**config.mk**
```make
export PLATFORM = ihp-sg13g2
export DESIGN_NAME = alu_req_arbiter
export DESIGN_NICKNAME = d
export VERILOG_FILES = /design/src/rtl/alu_req_arbiter.sv
export SDC_FILE = /design/constraint.sdc
export NUM_CORES = 1
export LEC_CHECK = 0
export CAP_MARGIN = 25
export CORE_UTILIZATION = 65
export DETAILED_ROUTE_END_ITERATION = 10
export DONT_BUFFER_PORTS = 1
export PLACE_DENSITY_LB_ADDON = 0.12
export SETUP_SLACK_MARGIN = 0.15
export SLEW_MARGIN = 40
export SYNTH_ARGS = -nofsm -noshare
export SYNTH_HDL_FRONTEND = slang
export SYNTH_SLANG_ARGS = --single-unit
```
**constraint.sdc**
```tcl
create_clock -name Clk -period 2.2 [get_ports Clk]
set_input_delay 0.44 -clock Clk [delete_from_list [all_inputs] [get_ports Clk]]
set_output_delay 0.44 -clock Clk [all_outputs]
set_load 0.02 [all_outputs]
```
**src/rtl/alu_req_arbiter.sv**
```systemverilog
// alu_req_arbiter
//   Shares one combinational 8-bit ALU between two requesters. A request
//   (operands + opcode) is accepted on a valid/ready channel, its operands
//   are registered onto the ALU inputs and held for SETTLE_CYCLES cycles,
//   then AluOut is captured and returned on the owning requester's
//   valid/ready response channel.
//
// Ports
//   Clk, Reset            : clock (rising edge), synchronous active-high reset
//   ReqnValid/ReqnReady   : request handshake for requester n (n = 0, 1)
//   ReqnA/ReqnB/ReqnOp    : operands and opcode for requester n
//   RspnValid/RspnReady   : response handshake for requester n
//   RspnData              : 16-bit result for requester n (0 when not owner)
//   AluA/AluB/AluOp       : registered drive to the ALU inputs
//   AluOut                : ALU result
//   Busy                  : high whenever the arbiter is not idle
//   GrantId               : requester owning the current operation

module alu_req_arbiter #(
  parameter int unsigned SETTLE_CYCLES = 1
) (
  input  logic        Clk,
  input  logic        Reset,

  input  logic        Req0Valid,
  output logic        Req0Ready,
  input  logic [7:0]  Req0A,
  input  logic [7:0]  Req0B,
  input  logic [2:0]  Req0Op,

  input  logic        Req1Valid,
  output logic        Req1Ready,
  input  logic [7:0]  Req1A,
  input  logic [7:0]  Req1B,
  input  logic [2:0]  Req1Op,

  output logic        Rsp0Valid,
  input  logic        Rsp0Ready,
  output logic [15:0] Rsp0Data,

  output logic        Rsp1Valid,
  input  logic        Rsp1Ready,
  output logic [15:0] Rsp1Data,

  output logic [7:0]  AluA,
  output logic [7:0]  AluB,
  output logic [2:0]  AluOp,
  input  logic [15:0] AluOut,

  output logic        Busy,
  output logic        GrantId
);

  if (SETTLE_CYCLES < 1) begin : g_bad_settle
    $error("alu_req_arbiter: SETTLE_CYCLES must be >= 1");
  end

  localparam int unsigned CW = (SETTLE_CYCLES > 1) ? $clog2(SETTLE_CYCLES) : 1;

  typedef enum logic [1:0] {
    IDLE   = 2'd0,
    SETTLE = 2'd1,
    RESP   = 2'd2
  } state_t;

  state_t          state;
  logic            last_grant;
  logic [CW-1:0]   settle_cnt;
  logic [15:0]     result;
  logic            winner;
  logic            owner_rsp_ready;

  // Round robin: a lone requester wins outright; on a tie the requester
  // that did not win last time goes first.
  always_comb begin
    winner = 1'b0;
    if (Req0Valid && Req1Valid) begin
      winner = ~last_grant;
    end else if (Req1Valid) begin
      winner = 1'b1;
    end
  end

  // Ready is suppressed while Reset is asserted so nothing looks accepted
  // on the reset edge.
  assign Req0Ready = ~Reset && (state == IDLE) && Req0Valid && !winner;
  assign Req1Ready = ~Reset && (state == IDLE) && Req1Valid &&  winner;

  assign Rsp0Valid = (state == RESP) && !GrantId;
  assign Rsp1Valid = (state == RESP) &&  GrantId;
  assign Rsp0Data  = Rsp0Valid ? result : '0;
  assign Rsp1Data  = Rsp1Valid ? result : '0;

  // Only the owner's RspReady can complete the response.
  assign owner_rsp_ready = GrantId ? Rsp1Ready : Rsp0Ready;

  always_ff @(posedge Clk) begin
    if (Reset) begin
      state      <= IDLE;
      AluA       <= '0;
      AluB       <= '0;
      AluOp      <= '0;
      result     <= '0;
      GrantId    <= 1'b0;
      last_grant <= 1'b1;
      settle_cnt <= '0;
      Busy       <= 1'b0;
    end else begin
      case (state)
        IDLE: begin
          if (Req0Ready) begin
            AluA       <= Req0A;
            AluB       <= Req0B;
            AluOp      <= Req0Op;
            GrantId    <= 1'b0;
            last_grant <= 1'b0;
            settle_cnt <= CW'(SETTLE_CYCLES - 1);
            state      <= SETTLE;
            Busy       <= 1'b1;
          end else if (Req1Ready) begin
            AluA       <= Req1A;
            AluB       <= Req1B;
            AluOp      <= Req1Op;
            GrantId    <= 1'b1;
            last_grant <= 1'b1;
            settle_cnt <= CW'(SETTLE_CYCLES - 1);
            state      <= SETTLE;
            Busy       <= 1'b1;
          end
        end

        SETTLE: begin
          if (settle_cnt == '0) begin
            result <= AluOut;
            state  <= RESP;
          end else begin
            settle_cnt <= settle_cnt - 1'b1;
          end
        end

        RESP: begin
          if (owner_rsp_ready) begin
            state <= IDLE;
            Busy  <= 1'b0;
          end
        end

        default: begin
          state <= IDLE;
          Busy  <= 1'b0;
        end
      endcase
    end
  end

endmodule

```
==> flow_metrics.env <==
export IMPL_vias=1496
export IMPL_switching_share_pct=18.0
export IMPL_layout_setup_ws_ps=587
export IMPL_cts_buffer_depth=2
export IMPL_setup_viol=0
export IMPL_core_mm2=0.00534
export IMPL_criticalPathCategory="reg -> out"
export IMPL_final_cell_mix="nand2_1 (69), dfrbpq_1 (40), tiehi (40)"
export IMPL_seq_power_share_pct=73.2
export IMPL_crit_chain="inv_1 > nor3_2 > buf_1 > and2_1"
export IMPL_hold_viol=0
export IMPL_dp_hpwl_um=6090
export IMPL_root_buffer="buf_4"
export IMPL_power_frac_clock_pct=19.7
export IMPL_grt_usage_pct=8.44
export IMPL_outcome="finished clean"
export IMPL_drc=0
export IMPL_p_leak_uw=0.102
export IMPL_viasPerCell=5.56
export IMPL_intPower_uw=1250
export IMPL_critPathCaptureType="output port"
export IMPL_peakVddDrop_v=0.00249
export IMPL_drt_first_pass_iters=4
export IMPL_dieWidth_um=110
export IMPL_total_power_uw=1520
export IMPL_grt_max_degree=23
export IMPL_slowest_delay_ps=250
export IMPL_grt_pass1_vias=1564
export IMPL_wl_per_cell_um=27.2
export IMPL_worstPathArrival_ps=1170
export IMPL_syn_inst=219
export IMPL_ys_seq_area_share_pct=53.7
export IMPL_dp_slack_ps=725
export IMPL_synthTopCellsByArea="dfrbpq_1 (54%), nand2_1 (14%), and2_1 (8.5%)"
export IMPL_worst_pin_slew_ps=218
export IMPL_powerDensity_mw_per_mm2=386
export IMPL_grt_pass1_wl_um=10900
export IMPL_worst_path_dominant_cell_family="buffers and inverters"
export IMPL_reg2reg_depth=6
export IMPL_synth_top_area_share_pct=53.7
export IMPL_combPwrFrac_pct=7.1
export IMPL_synth_distinct_cells=23
export IMPL_slew_limit_headroom_pct=91.3
export IMPL_timing_rr_end="AluB[4]$_SDFFE_PP0P_"
export IMPL_antenna_found_initial=0
export IMPL_clkSlewWorstSetupHoldPaths_ps=40
export IMPL_min_period_ps=1610
export IMPL_antenna_cells=0
export IMPL_drv_slew=0
export IMPL_synth_ff_type="dfrbpq_1"
export IMPL_routed_wl_um=7310
export IMPL_synth_area_mm2=0.00365
export IMPL_drv_cap=0
export IMPL_worst_r2r_setup_slack_ps=870
export IMPL_timing_fmax_ghz=0.620
export IMPL_clock_skew_final_ps=6.79
export IMPL_synth_area_per_cell_um2=16.7
export IMPL_min_path_type="in -> reg"
export IMPL_start_util_pct=68.3
export IMPL_startpoint="state[1]$_SDFFE_PP0P_"
export IMPL_p_switching_uw=275
export IMPL_hp_start="Reset"
export IMPL_setup_tns_ps=0
export IMPL_worst_ep_required_time_ps=1760
export IMPL_n_tap_cell=0
export IMPL_io_pins=117
export IMPL_endpoint="Rsp1Data[8]"
export IMPL_ys_ff_latch=40
export IMPL_final_common_cell="nand2_1"
export IMPL_clkLatencyLatePin_ps=220
export IMPL_die_h_um=110
export IMPL_ctsHoldBuffers=0
export IMPL_cts_buffers=9
export IMPL_dieArea_mm2=0.0121
export IMPL_slowest_stage="dfrbpq_1"
export IMPL_cp_start_kind="flop"
export IMPL_finalCritPeriodShare_pct=73.3
export IMPL_cp_max_fo=8
export IMPL_drt_initial_drc_count=72
export IMPL_drive_above_1_share_pct=8.18
export IMPL_drv_fanout=0
export IMPL_cts_setup_buffers=0
export IMPL_cts_resized_gates=0
export IMPL_layout_area_overhead_vs_synth_pct=8.05
export IMPL_routabilityCongestion=0.542
export IMPL_num_rows=19
export IMPL_cp_depth=4
export IMPL_rsz0062_at_grt="no"
export IMPL_synth_top_area_cell="dfrbpq_1"
export IMPL_cp_num_buf_inv=2
export IMPL_postRouteAntennaNets=0
export IMPL_r2r_start="state[0]$_SDFFE_PP0P_"
export IMPL_cts_tree="done"
export IMPL_numClockSinks=40
export IMPL_whs_path_depth=1
export IMPL_portBuffers=0
export IMPL_gr_total_overflow=0
export IMPL_nets=331
export IMPL_ys_warn_count=1
export IMPL_cts_max_level=3
-- registers in the layout, indices dropped and copies added (netlist names) --
register,cells
AluA,8
result,16
GrantId,1
last_grant,1
state,2
AluOp,3
Busy,1
AluB,8
-- cells in the mapped netlist, drive strengths merged (2+ instances only) --
library cell	n
and3	2
dfrbpq	40
nor3	4
buf	12
a21oi	19
nand2	74
inv	2
and2	34
nand2b	2
a22oi	20
nor2	4
-- worst min path at each step --
stage                               to  slack, ps
2_1_floorplan   result[0]$_SDFFE_PP0P_        290
3_3_place_gp    result[6]$_SDFFE_PP0P_        290
4_1_cts         result[9]$_SDFFE_PP0P_        270
5_1_grt         result[4]$_SDFFE_PP0P_        250
6_report        result[9]$_SDFFE_PP0P_        270
3_5_place_dp   result[12]$_SDFFE_PP0P_        290
-- worst reg2reg max path, stage by stage (launching register included) --
cell	delay, ps
dfrbpq_1	260
nor3_2	150
and3_2	260
buf_1	190
buf_1	190
a22oi_1	120
nand2_1	40
-- layer usage --
layer   vias to the layer above  track usage [%]  wire length (um)
Metal3                       20             13.1              3240
Metal5                        -                0                 0
Metal2                      663             21.8              3910
Metal1                      813                -                 -
Metal4                        0                0               154
-- kinds of logic (layout without fill, tap and decap cells) --
| family | count (synthesis) | count (layout) | share of synthesized area (%) |
|---|---|---|---|
| multiplexers | 1 | 1 | 0.497 |
| buffers and inverters | 14 | 25 | 6.36 |
| other | 1 | 40 | 0.199 |
| AND/OR/NAND/NOR | 123 | 123 | 28.2 |
| flip-flops | 40 | 40 | 53.7 |
| AO/OA/AOI/OAI | 40 | 40 | 11.1 |
-- cell type report --
cell class / count / area (um2)
sequential: 40 / 1960
multi-input combinational: 164 / 1450
fill: 252 / 1400
tie: 40 / 290
clock buffer: 9 / 131
timing repair buffer: 14 / 102
inverter: 2 / 10.9
-- power by group through the flow --
| stage | clock [uW] | combinational [uW] | sequential [uW] |
|---|---|---|---|
| after floorplan | 0 | 107 | 1110 |
| after global placement | 0 | 103 | 1130 |
| after detailed placement | 0 | 107 | 1130 |
| after CTS | 307 | 108 | 1120 |
| after global routing | 334 | 124 | 1120 |
| final | 300 | 108 | 1120 |
-- through the flow --
| stage | util [%] | hold slack (ps) | area (um2) | std cells |
|---|---|---|---|---|
| floorplan | - | 286 | 3930 | 258 |
| global route | 73.8 | 249 | 3940 | 269 |
| detailed placement | 71.4 | 292 | 3810 | 260 |
| CTS | 73.8 | 266 | 3940 | 269 |
| global placement | 71.4 | 289 | 3810 | 260 |
| finish | 73.8 | 270 | 3940 | 269 |
Note: power is estimated with default switching activity, not from simulation.
